<file path="config.mk">
export PLATFORM = asap7
export DESIGN_NAME = cordic_rotate_seq
export DESIGN_NICKNAME = d
export VERILOG_FILES = /design/src/rtl/cordic_pkg.sv /design/src/rtl/cordic_rotate_seq_lut.sv /design/src/rtl/cordic_rotate_seq.sv
export SDC_FILE = /design/constraint.sdc
export NUM_CORES = 1
export LEC_CHECK = 0
export ABC_AREA = 1
export BUFFER_PORTS_ARGS = -buffer_cell BUFx2_ASAP7_75t_R
export CAP_MARGIN = 20
export CELL_PAD_IN_SITES_DETAIL_PLACEMENT = 1
export CELL_PAD_IN_SITES_GLOBAL_PLACEMENT = 1
export CORE_MARGIN = 1.2
export CORE_UTILIZATION = 45
export CORNER = WC
export CTS_CLUSTER_DIAMETER = 40
export DETAILED_ROUTE_END_ITERATION = 8
export PLACE_DENSITY_LB_ADDON = 0.1
export SLEW_MARGIN = 20
export SYNTH_ARGS = -nofsm -noshare
export SYNTH_HDL_FRONTEND = slang
export SYNTH_SLANG_ARGS = --single-unit
</file>
<file path="constraint.sdc">
# times in ps, capacitances in fF
create_clock -name clk -period 860 [get_ports clk]
set_clock_uncertainty 5 [all_clocks]
set_input_delay 43 -clock clk [delete_from_list [all_inputs] [get_ports clk]]
set_output_delay 43 -clock clk [all_outputs]
set_load 5 [all_outputs]
</file>
<file path="src/rtl/cordic_pkg.sv">
// Shared constants and types for the rotation-mode CORDIC sequencer.
package cordic_pkg;

  localparam int ANG_W  = 18;
  localparam int FRAC_W = 16;
  localparam int IDX_W  = 5;

  localparam logic [ANG_W-1:0]        K_Q216       = 18'h09B76;
  localparam logic signed [ANG_W-1:0] HALF_PI_Q216 = 18'sh19220;

  typedef enum logic [1:0] {
    StIdle,
    StRotate,
    StDone
  } state_e;

endpackage

</file>
<file path="src/rtl/cordic_rotate_seq_lut.sv">
// Arctangent table: atan(2^-idx) in Q2.16, negated when neg is set.
module cordic_rotate_seq_lut
  import cordic_pkg::*;
(
  input  logic [IDX_W-1:0] idx,
  input  logic             neg,
  output logic [ANG_W-1:0] step
);

  logic [ANG_W-1:0] mag;

  always_comb begin
    mag = '0;
    case (idx)
      5'd0:    mag = 18'd51472;
      5'd1:    mag = 18'd30386;
      5'd2:    mag = 18'd16055;
      5'd3:    mag = 18'd8150;
      5'd4:    mag = 18'd4091;
      5'd5:    mag = 18'd2047;
      5'd6:    mag = 18'd1024;
      5'd7:    mag = 18'd512;
      5'd8:    mag = 18'd256;
      5'd9:    mag = 18'd128;
      5'd10:   mag = 18'd64;
      5'd11:   mag = 18'd32;
      5'd12:   mag = 18'd16;
      5'd13:   mag = 18'd8;
      5'd14:   mag = 18'd4;
      5'd15:   mag = 18'd2;
      5'd16:   mag = 18'd1;
      default: mag = '0;
    endcase
  end

  assign step = neg ? (~mag + 18'd1) : mag;

endmodule

</file>
<file path="src/rtl/cordic_rotate_seq.sv">
// Iterative rotation-mode CORDIC: one micro-rotation per clock, start/done handshake,
// cos/sin results held until the next accepted start.
module cordic_rotate_seq
  import cordic_pkg::*;
#(
  parameter int unsigned      ITERS  = 16,
  parameter logic [ANG_W-1:0] X_INIT = K_Q216
) (
  input  logic        clk,
  input  logic        rst_n,
  input  logic        start,
  input  logic [17:0] angle_in,
  output logic        busy,
  output logic        done,
  output logic [17:0] cos_out,
  output logic [17:0] sin_out,
  output logic        range_err
);

  state_e                  state_q;
  logic [IDX_W-1:0]        i_q;
  logic signed [ANG_W-1:0] x_q, y_q, z_q;
  logic signed [ANG_W-1:0] x_d, y_d, z_d;
  logic signed [ANG_W-1:0] x_sh, y_sh;
  logic [ANG_W-1:0]        step;
  logic                    angle_err;
  logic                    last_iter;

  cordic_rotate_seq_lut u_lut (
    .idx  (i_q),
    .neg  (z_q[ANG_W-1]),
    .step (step)
  );

  assign x_sh      = x_q >>> i_q;
  assign y_sh      = y_q >>> i_q;
  assign last_iter = (i_q == IDX_W'(ITERS - 1));
  assign angle_err = ($signed(angle_in) > HALF_PI_Q216) ||
                     ($signed(angle_in) < -HALF_PI_Q216);

  // The LUT already applies the direction sign to the angle step.
  always_comb begin
    x_d = x_q;
    y_d = y_q;
    if (!z_q[ANG_W-1]) begin
      x_d = x_q - y_sh;
      y_d = y_q + x_sh;
    end else begin
      x_d = x_q + y_sh;
      y_d = y_q - x_sh;
    end
    z_d = z_q - $signed(step);
  end

  always_ff @(posedge clk or negedge rst_n) begin
    if (!rst_n) begin
      state_q   <= StIdle;
      i_q       <= '0;
      x_q       <= '0;
      y_q       <= '0;
      z_q       <= '0;
      busy      <= 1'b0;
      done      <= 1'b0;
      cos_out   <= '0;
      sin_out   <= '0;
      range_err <= 1'b0;
    end else begin
      done <= 1'b0;
      unique case (state_q)
        StIdle, StDone: begin
          if (start) begin
            state_q   <= StRotate;
            busy      <= 1'b1;
            i_q       <= '0;
            x_q       <= X_INIT;
            y_q       <= '0;
            z_q       <= $signed(angle_in);
            range_err <= angle_err;
          end else begin
            state_q <= StIdle;
          end
        end
        StRotate: begin
          x_q <= x_d;
          y_q <= y_d;
          z_q <= z_d;
          i_q <= i_q + 5'd1;
          if (last_iter) begin
            state_q <= StDone;
            busy    <= 1'b0;
            done    <= 1'b1;
            cos_out <= x_d;
            sin_out <= y_d;
          end
        end
        default: state_q <= StIdle;
      endcase
    end
  end

endmodule

</file>
==> Word-level counts from Yosys, hierarchy flattened <==
Memory sizes are Yosys's and may differ from the RTL's.
Cells that the tools add are included.
{ "totals": {"wordCells": 55, "n_memories": 1, "latch_bits": 0, "input_bits": 21, "output_inout_bits": 39, "ff_bits": 100, "mem_bits_rw": 0, "romBits": 512} }
{ "mem_list": {"columns": ["memory", "depth", "width", "rd", "rd_clocked_by_memory_dff", "write_ports", "line_no", "text"], "rows": [
  ["(name not given)", 32, 16, 1, 0, 0, "cordic_rotate_seq_lut.sv:14", "case (idx)"]
]} }
{ "classes": {"bitwise_logic": 1, "n_eq_ne": 5, "shifts": 2, "mul": 0, "n_lt_le_gt_ge": 2, "n_reduce_logical": 8, "n_addsub": 7, "div_mod_pow": 0, "n_mux": 19} }
{ "op_table": {"columns": ["operator", "n"], "rows": [
  ["2-to-1 mux 18 bit", 6],
  ["one-hot mux 18 bit (2 select lines)", 3],
  ["subtractor 18 bit", 3],
  ["adder 18 bit", 2],
  [">>> shifter 18 x 5 -> 18 bit", 2],
  ["adder 18 x 1 -> 18 bit (second input constant)", 1],
  ["> comparator 18 bit (second input constant)", 1],
  ["less-than comparator 18 bit (second input constant)", 1],
  ["NOT 18 bit", 1],
  ["one-hot mux 5 bit (2 select lines)", 1],
  ["AND reduction 2 bit", 3],
  ["adder 5 x 1 -> 5 bit (second input constant)", 1],
  ["== test 5 x 4 -> 1 bit (second input constant)", 1],
  ["2-to-1 mux 1 bit", 5],
  ["2-to-1 mux 5 bit", 1],
  ["inequality test 2 bit (second input constant)", 2],
  ["one-hot mux 2 bit (2 select lines)", 1],
  ["AND reduction 3 bit", 1],
  ["== test 2 x 1 -> 1 bit (second input constant)", 1],
  ["== test 2 bit (second input constant)", 1],
  ["zero test 2 bit", 1],
  ["2-to-1 mux 2 bit", 1],
  ["one-hot mux 1 bit (2 select lines)", 1],
  ["nonzero test 2 bit", 1],
  ["2 further kinds", 2]
]} }

==> Depth between registers and ports, before layout <==
Gate-level depths: netlist of run 1.
An unclocked memory read counts as a cell.
{ "logic_depth": {"depth_word": 6, "ltp_mapped": 25, "depth_no_buf": 23} }

==> Hierarchy <==
A second synthesis of run 1 with hierarchy kept.
{ "unflattened": {"cells_unflattened": 1713, "area_unflattened_um2": 197.151} }
{ "modules_own_cells": {"columns": ["module", "cells_each", "seq_area_each_um2", "n_inst", "area_each_um2"], "rows": [
  ["cordic_rotate_seq", 1602, 37.908, 1, 184.670],
  ["cordic_rotate_seq_lut", 111, 0.000, 1, 12.480]
]} }

==> Worst setup path before layout of run 1 <==
No wires, ideal clock.
{ "synth_path": {"kind": "reg2reg", "from": "reg i_q[0]", "to": "reg x_q[17]", "setup_time_ps": 35.7, "required_time_ps": 819.3, "arrival_time_ps": 820.5, "synth_period_minus_slack_ps": 861.1, "n_path_buf": 2, "stages_incl_launch_ff": 25, "setup_slack_ps": -1.1, "path_cell_list": "DFFASRHQNx1 BUFx12f INVx8 BUFx12f NAND2x1 AO21x1 AOI21x1 OAI21x1 INVx1 NOR2x2 NOR2x1 XOR2x2 FAx1 INVx1 FAx1 INVx1 NAND3x1 OAI21x1 NAND2x1 AOI21x1 NAND2x1 NOR2x1 NOR3x1 OAI21x1 NAND2x2"} }
{ "synth_between": {"elab_chain_len": 4, "elab_cells_between_ends": 5, "classes_between": "2 x add/sub; 1 x shift; 2 x mux"} }
{ "synth_rtl": {"columns": ["element", "line_no", "text"], "rows": [
  ["start: declaration", "cordic_rotate_seq.sv:21", "logic [IDX_W-1:0] i_q;"],
  ["start signal: assignment", "cordic_rotate_seq.sv:87", "i_q <= i_q + 5'd1;"],
  [">>> shifter 18 x 5 -> 18 bit (*)", "cordic_rotate_seq.sv:36", "assign y_sh = y_q >>> i_q;"],
  ["subtractor 18 bit / adder 18 bit (equally long branches)", "cordic_rotate_seq.sv:46, cordic_rotate_seq.sv:49", null],
  ["2-to-1 mux 18 bit (*)", "cordic_rotate_seq.sv:45", "if (!z_q[ANG_W-1]) begin"],
  ["one-hot mux 18 bit (2 select lines) (*)", "cordic_rotate_seq.sv:69", "unique case (state_q)"],
  ["end signal: assignment", "cordic_rotate_seq.sv:59", "x_q <= '0;"],
  ["end signal: assignment", "cordic_rotate_seq.sv:75", "x_q <= X_INIT;"],
  ["end signal: assignment", "cordic_rotate_seq.sv:84", "x_q <= x_d;"],
  ["end: declaration", "cordic_rotate_seq.sv:22", "logic signed [ANG_W-1:0] x_q, y_q, z_q;"]
]} }
Mark *: on every way between the ends. The rest lies on a longest branch, timed or not.
A chain may end at the register's enable or synchronous reset.

==> Final worst setup path of run 1 <==
{ "layout_path": {"from": "reg i_q[0]", "to": "reg y_q[17]"} }
{ "layout_between": {"elab_chain_len": 4, "elab_cells_between_ends": 5, "classes_between": "2 x add/sub; 1 x shift; 2 x mux"} }
{ "layout_rtl": {"columns": ["element", "line_no", "text"], "rows": [
  [">>> shifter 18 x 5 -> 18 bit (*)", "cordic_rotate_seq.sv:35", "assign x_sh = x_q >>> i_q;"],
  ["adder 18 bit / subtractor 18 bit (equally long branches)", "cordic_rotate_seq.sv:47, cordic_rotate_seq.sv:50", null],
  ["2-to-1 mux 18 bit (*)", "cordic_rotate_seq.sv:45", null],
  ["one-hot mux 18 bit (2 select lines) (*)", "cordic_rotate_seq.sv:69", null],
  ["end signal: assignment", "cordic_rotate_seq.sv:85", "y_q <= y_d;"],
  ["end: declaration", "cordic_rotate_seq.sv:22", null]
]} }
Marked as above.

==> summary.md, run 1 <==
| Metric | Value |
|---|---|
| Result of the run | finished, violations left |
| Violations in the final reports | setup timing |
| CP Depth | 24 |
| Library cells used by synthesis | 46 |
| Number of cells produced by synthesis | 1790 |
| Standard-cell rows | 78 |
| Worst Tran Pin Value | 227 ps |
| Worst R2R Path Depth | 24 |
| Total number of nets in the final design | 2337 |
| Post-synthesis async set-or-reset flop share | 100% |
| Final hold violation count | 0 |
| Slew margin rel. | 29.2% |
| Number of synthesis warnings | 1 |
| Leading register cell type out of synthesis | DFFASRHQNx1 |
| Global-route wire length before repair | roughly 8400 um |
| Maximum level of the CTS H-tree | 3 |
| Area growth from synthesis to layout | 23.0% |
| Clock-pin slew on the worst setup and hold paths | 51 ps |
| Overall track demand over capacity in global routing | 11.8% |
| Max frequency | 1.14 GHz |
| Cell area after synthesis | just over 200 um2 |
| Detail Route Antenna Nets | 0 |
| Crit. Startpoint | i_q[0]$_DFFE_PN0P_ |
| Number of port buffers | 59 |
| Largest fanout on the critical path | 8 |
| Number of pins with negative max-slew slack in the final report | 0 |
| Skew-Pair Late Insertion Delay | 114 ps |
| Critical path data arrival time | roughly 960 ps |
| Final weighted congestion in routability-driven placement | ~0.59 |
| Root buffer cell | BUFx4 |
| Final setup violation count | 25 |
| Type of origin of the critical path | register |
| Clock net sink count | 100 |
| Fraction of layout cells with a size suffix above 1 | between 30% and 40% |
| Amount of wire on M4 after detailed routing | 364 um |
| Antenna Cells | 0 |
| First DRT Iteration DRCs | ~220 |
| Type of the tightest min-delay check | in -> async |
| DRC violation count after routing | 0 |
| Share of synthesized area occupied by flip-flops and latches | 18.6% |
| Minimum clock period | 880 ps |
| Area post-placement | 232 um2 |
| Setup TNS after final layout | -220 ps |
| Cells taking the most area after synthesis | DFFASRHQNx1, OAI21x1, AOI21x1, NOR2x1, NAND2x1 |
| M2 WL | 2160 um |
| Max_cap viols | 0 |
| Slowest stage cell on the critical path | DFFASRHQNx1 |
| Number of search-and-repair iterations in the first detailed-routing pass | 4 |
| Finished layout cell area | between 200 and 300 um2 |
| Mean cell area of the mapped netlist | 0.114 um2 |
| Worst flop-to-flop path startpoint | i_q[0]$_DFFE_PN0P_ |
| Final worst path period share | 102% |
| Delay of the slowest cell on the worst path | 102 ps |
| Clock tree buffer depth | 2 |
| Ordered cell list for the critical path | BUFx6f -> BUFx12f -> INVx13 -> NOR2x2 -> OAI21x1 -> BUFx2 -> BUFx3 -> AOI21x1 -> OAI21x1 -> NAND3x1 -> NOR2x1 -> BUFx3 -> NAND2x1 -> OAI21x1 -> NAND2x1 -> NAND2x1 -> XOR2x2 -> AOI21x1 -> AOI21x1 -> AND2x2 -> NAND2x1 -> AOI21x1 -> OAI21x1 -> NAND2x2 |
| Worst Path Class, Setup | reg -> reg |
| Half-perimeter wire length of the detailed placement result | 4440 um |
| Setup WS post-layout | -20.4 ps |
| Via count of the first global-routing pass | 16300 |
| Setup WS pre-CTS | -39.0 ps |
| Effective utilization at floorplan | 45.6% |
| Vias post-DR | 17100 |
| Flip-flop and latch count after synthesis | 100 |
| RSZ-0062 raised after global routing | true |
| Die Outline Area | 560 um2 |
| Largest net degree at the start of global routing | between 60 and 70 |
| Crit path buf inv count | 6 |
| Cts bufs inserted | 9 |
| Largest delay contributor family on the critical path | simple AND/OR/NAND/NOR gates |
| Clock tree from TritonCTS | done |
| Total M3 wirelength after detailed routing | 2950 um |
| Critical Path RT | 941 ps |
| Die Span X | approximately 24 um |
| Drt total wl | between 5000 and 6000 um |
| Critical path endpoint category | register |
| Post-synthesis cell type with the largest combined area | DFFASRHQNx1 |
| Die height | around 24 um |
| Average vias per placed instance | ~7 |
| Gr ovfl total | 0 |
| Area share of the largest cell type after synthesis | about a fifth |
| Boundary pin count | 60 |
| Core Box Area | 447 um2 |
| Detail-routed net length per standard cell | 2.25 um |
## routing by layer
layer / part of all wire (%) / track usage [%]
M7: 0.090 / 0
M6: 0 / 0
M5: 1.4 / 2.07
M4: 6.5 / 1.49
M3: 53 / 26.4
M2: 39 / 26.6
## stage by stage
step / utilization, % / cells / hold slack (ps)
floorplan: - / 1889 / 9.75
global placement: 51.9 / 2317 / 60.6
detailed placement: 52.0 / 2319 / 60.7
CTS: 53.9 / 2400 / 1.96
global route: 56.0 / 2472 / 1.39
finish: 56.0 / 2472 / 10.5
## timing repair
| action | 4_1_cts | 5_1_grt |
|---|---|---|
| setup buffers | 14 | 64 |
| hold buffers | 49 | 3 |
| pin swaps | 25 | 85 |
| gates cloned | 2 | 3 |
| endpoints found under the setup margin | 46 | 53 |
| endpoints found under the hold margin | 58 | 3 |
## worst min-delay path: cells and delay by family
family	cells	cell delay, ps
buf+inv	5	136
## final timing paths
kind | end | slack [ps]
max | y_q[17]$_DFFE_PN0P_ | -20
min | range_err$_DFFE_PN0P_ | 10
max reg2reg | y_q[17]$_DFFE_PN0P_ | -20
min reg2reg | range_err$_DFFE_PN0P_ | 77
max in group asynchronous | x_q[16]$_DFFE_PN0P_ | 736
min in group clk | z_q[1]$_DFFE_PN0P_ | 10
## cell usage in the layout (no fill, tap or decap), types with 12 or more instances in the layout
master	Yosys	final
NAND2x2	31	44
BUFx3	13	60
AOI21x1	197	197
NAND3x1	35	32
DFFASRHQNx1	100	100
NOR2x1	250	230
AND2x2	70	69
AOI22x1	18	18
INVx1	266	249
BUFx6f	10	29
OAI21x1	201	201
INVx2	10	26
AO21x1	82	82
AO32x1	16	16
AND3x1	32	27
XOR2x2	54	54
NOR2x2	20	40
BUFx2	53	392
NAND2x1	202	189
OA21x2	27	27
NOR3x1	20	19
TIEHIx1	1	100
OAI22x1	12	12
## synth_stat cells (all sizes together) (2+ instances only)
| library cell | instances |
|---|---|
| AND2 | 71 |
| AOI22 | 18 |
| NOR2 | 270 |
| MAJ | 3 |
| INV | 280 |
| OR3 | 6 |
| AOI21 | 197 |
| OA21 | 27 |
| AO21 | 82 |
| OAI22 | 12 |
| BUF | 89 |
| NOR3 | 20 |
| FA | 5 |
| AO32 | 16 |
| NAND2 | 233 |
| OA211 | 5 |
| DFFASRHQN | 100 |
| OR2 | 5 |
| AND3 | 33 |
| AO221 | 6 |
| XNOR2 | 9 |
| NAND3 | 39 |
| OAI21 | 201 |
| AO31 | 2 |
| XOR2 | 56 |
## registers in the layout, summed over array words and instances, names as in the netlist
signal     count
i_q            5
busy           1
range_err      1
cos_out       18
x_q           18
done           1
state_q        2
y_q           18
z_q           18
sin_out       18
## logic make-up after synthesis
family	synth area share, %
XOR/XNOR	5.15
other	0.0215
flip-flops	18.6
AND/OR/NAND/NOR	33.2
AO/OA/AOI/OAI	31.7
buffers and inverters	10.7
adder cells (fa/ha/maj)	0.694
## final cells by class
class                           instances  area, um2
Timing Repair Buffer                  498       41.4
Clock inverter                          7       1.12
Multi-Input combinational cell       1320        147
Inverter                              280       13.2
Fill cell                            3577        197
Timing Repair inverter                  2      0.379
Tie cell                              100       4.37
Tap cell                              156       4.55
Sequential cell                       100       37.9
Clock buffer                            9      0.919
Power of run 1 is left out: the tool's default activity adds up to more than one toggle a clock period on the data nets, which glitch-free logic cannot reach.
==> run 2: changes to the inputs <==
--- a/config.mk
+++ b/config.mk
@@ -19,4 +19,6 @@
 export SLEW_MARGIN = 20
 export SYNTH_ARGS = -nofsm -noshare
 export SYNTH_HDL_FRONTEND = slang
+export SYNTH_HIERARCHICAL = 1
+export SYNTH_MINIMUM_KEEP_SIZE = 0
 export SYNTH_SLANG_ARGS = --single-unit
==> summary.md, run 2 <==
| Metric | Value |
|---|---|
| Most numerous cell types in the synthesized netlist | INVx1, NOR2x1, NAND2x1, OAI21x1, AOI21x1 |
| Clock tree from TritonCTS | done |
| Half-perimeter wire length of the detailed placement result | 4330 um |
| Standard-cell rows | 76 |
| Final hold violation count | 0 |
| Fraction of the mapped netlist area in adder cells | 0.991% |
| Slack of the worst reg-to-reg path | -185 ps |
| Die height | approximately 23 um |
| Worst Path Class, Setup | reg -> reg |
| Flip-flop and latch count after synthesis | 100 |
| Number of cells produced by synthesis | 1713 |
| Max_cap viols | 0 |
| Delay of the slowest cell on the worst path | around 120 ps |
| Number of search-and-repair iterations in the first detailed-routing pass | 4 |
| Fraction of layout cells with a size suffix above 1 | 37.2% |
| Post-synthesis cell type with the largest combined area | DFFASRHQNx1 |
| Largest fanout on the critical path | 8 |
| Clock-pin slew on the worst setup and hold paths | 54 ps |
| Core Box Area | 428 um2 |
| Minimum clock period | approximately 1000 ps |
| Die Span X | 23.3 um |
| DRC violation count after routing | 0 |
| Critical path data arrival time | ~1100 ps |
| Dominant combinational cell family by area after synthesis | simple AND/OR/NAND/NOR gates |
| Mean cell area of the mapped netlist | ~0.12 um2 |
| Crit path buf inv count | 1 |
| Most frequent standard cell in the layout excluding fill and tap cells | BUFx2 |
| Vias post-DR | 17000 |
| Maximum level of the CTS H-tree | 3 |
| Fill cell total of the finished layout | 3493 |
| XOR/XNOR Fraction of Synth Area | 6.97% |
| Area share of the largest cell type after synthesis | between 10% and 20% |
| Worst flop-to-flop path startpoint | i_q[1]$_DFFE_PN0P_ |
| Overall track demand over capacity in global routing | around an eighth |
| Complex-gate fraction of the synthesized area | 30.3% |
| Leading register cell type out of synthesis | DFFASRHQNx1 |
| Via count of the first global-routing pass | about 16000 |
| Cts bufs inserted | 9 |
| Final weighted congestion in routability-driven placement | between 0.5 and 0.6 |
| Simple-gate portion of the synthesized area | between 30% and 40% |
| Library cells used by synthesis | 46 |
| Number of pins with negative max-slew slack in the final report | 0 |
| Number of stages on the worst hold path | 4 |
| Critical path endpoint category | register |
| Antenna Cells | 0 |
| Number of synthesis warnings | 33 |
| Worst Tran Pin Value | 238 ps |
| Die Outline Area | 544 um2 |
| Commonest non-fill, non-tap cells in the layout | BUFx2, INVx1, NOR2x1 |
| Worst R2R Path Depth | 27 |
| Setup WS pre-CTS | -203 ps |
| Slew margin rel. | 25.6% |
| Area growth from synthesis to layout | 26.5% |
| Slowest stage cell on the critical path | DFFASRHQNx1 |
| Start point of the worst min-delay path | angle_in[13] |
| Worst hold slack | between 9 and 10 ps |
| Setup TNS after final layout | -4487 ps |
| Clock tree buffer depth | 2 |
| Area post-placement | 233 um2 |
| First DRT Iteration DRCs | 235 |
| Worst Hold End | z_q[13]$_DFFE_PN0P_ |
| Largest net degree at the start of global routing | 63 |
| Type of the tightest min-delay check | in -> reg |
| Critical register-to-register path endpoint | z_q[16]$_DFFE_PN0P_ |
| Area taken by flip-flops and latches | 37.9 um2 |
| Total number of nets in the final design | 2339 |
| Finished layout cell area | ~250 um2 |
| Final setup violation count | 63 |
| Share of synthesized area occupied by flip-flops and latches | about a fifth |
| Footprint of the multi-input gates | 140 um2 |
| Largest delay contributor family on the critical path | compound AO/OA/AOI/OAI gates |
| Setup WS post-layout | -185 ps |
| Root buffer cell | BUFx4 |
| Post-synthesis async set-or-reset flop share | 100% |
| Boundary pin count | 60 |
| Result of the run | finished, violations left |
| Detail Route Antenna Nets | 0 |
| Effective utilization at floorplan | 46.1% |
| Final worst path period share | 121% |
| Drt total wl | 5610 um |
| Clock net sink count | 100 |
| Number of port buffers | 59 |
| Critical Path RT | 939 ps |
| Cell area after synthesis | 197 um2 |
| Violations in the final reports | setup timing |
| Detail-routed net length per standard cell | 2.27 um |
| Skew-Pair Late Insertion Delay | around 110 ps |
| Max frequency | 0.957 GHz |
| Average vias per placed instance | 6.88 |
| Type of origin of the critical path | register |
| Most used standard cell by instance count after synthesis | INVx1 |
| Global-route wire length before repair | 8590 um |
| Cells taking the most area after synthesis | DFFASRHQNx1, OAI21x1, NOR2x1, AOI21x1, NAND2x1 |
| RSZ-0062 raised after global routing | true |
| Gr ovfl total | 0 |
[run 2: cell types whose count changed after synthesis, moves of 17 or more]
cell / delta
INVx1: -26
AOI21x1: -24
AND2x2: -20
NAND2x1: +17
NAND3x1: +17
NOR2x1: -17
[run 2: how the worst max path moves through the flow]
| stage | from | endpoint | depth (start not counted) |
|---|---|---|---|
| after detailed placement | i_q[3]$_DFFE_PN0P_ | z_q[16]$_DFFE_PN0P_ | 27 |
| final | i_q[1]$_DFFE_PN0P_ | z_q[16]$_DFFE_PN0P_ | 27 |
| after CTS | i_q[1]$_DFFE_PN0P_ | z_q[16]$_DFFE_PN0P_ | 27 |
| after floorplan | i_q[2]$_DFFE_PN0P_ | z_q[16]$_DFFE_PN0P_ | 33 |
| after global placement | i_q[3]$_DFFE_PN0P_ | z_q[16]$_DFFE_PN0P_ | 27 |
| after global routing | i_q[1]$_DFFE_PN0P_ | z_q[16]$_DFFE_PN0P_ | 27 |
[run 2: logic make-up (layout without fill, tap and decap cells)]
kind of cell	Yosys count	after routing
AND/OR/NAND/NOR	639	639
AO/OA/AOI/OAI	527	527
buffers and inverters	350	854
flip-flops	100	100
XOR/XNOR	85	85
adder cells (fa/ha/maj)	11	11
other	1	100
[run 2: timing repair]
item,in CTS,in global routing
hold buffers,35,1
hold endpoints to repair,57,1
cloned,5,1
endpoints found under the setup margin,66,65
pin swaps,75,44
setup buffers,50,16
[run 2: area by class of cell]
type	instances	share of cell area, %
multi-input combinational	1262	56.3
timing repair buffer	582	19.3
sequential	100	15.2
inverter	256	4.71
tap	152	1.78
tie	100	1.75
clock inverter	6	0.520
clock buffer	10	0.438
[run 2: worst register-to-register path: cells and delay by family (launching register included)]
family                   cells  stage delay (ps)
XOR/XNOR                     2              105
AND/OR/NAND/NOR             12              344
AO/OA/AOI/OAI               11              372
adder cells (fa/ha/maj)      1               31
flip-flops                   1              117
buffers and inverters        1               43
[run 2: metrics by stage]
| step | util, % | instances |
|---|---|---|
| after global placement | 54.4 | 2347 |
| final | 58.3 | 2468 |
| after detailed placement | 54.5 | 2349 |
| after global routing | 58.3 | 2468 |
| after CTS | 57.9 | 2452 |
| after floorplan | - | 1812 |
[run 2: routing by layer]
metal	track usage [%]	vias to the layer above	wire (um)
M1	-	6573	-
M5	1.82	0	80
M3	27.9	685	3000
M2	28.5	9665	2140
M7	0	-	0
M6	0	0	0
M4	2.11	68	389
Power of run 2 is left out for the same reason.
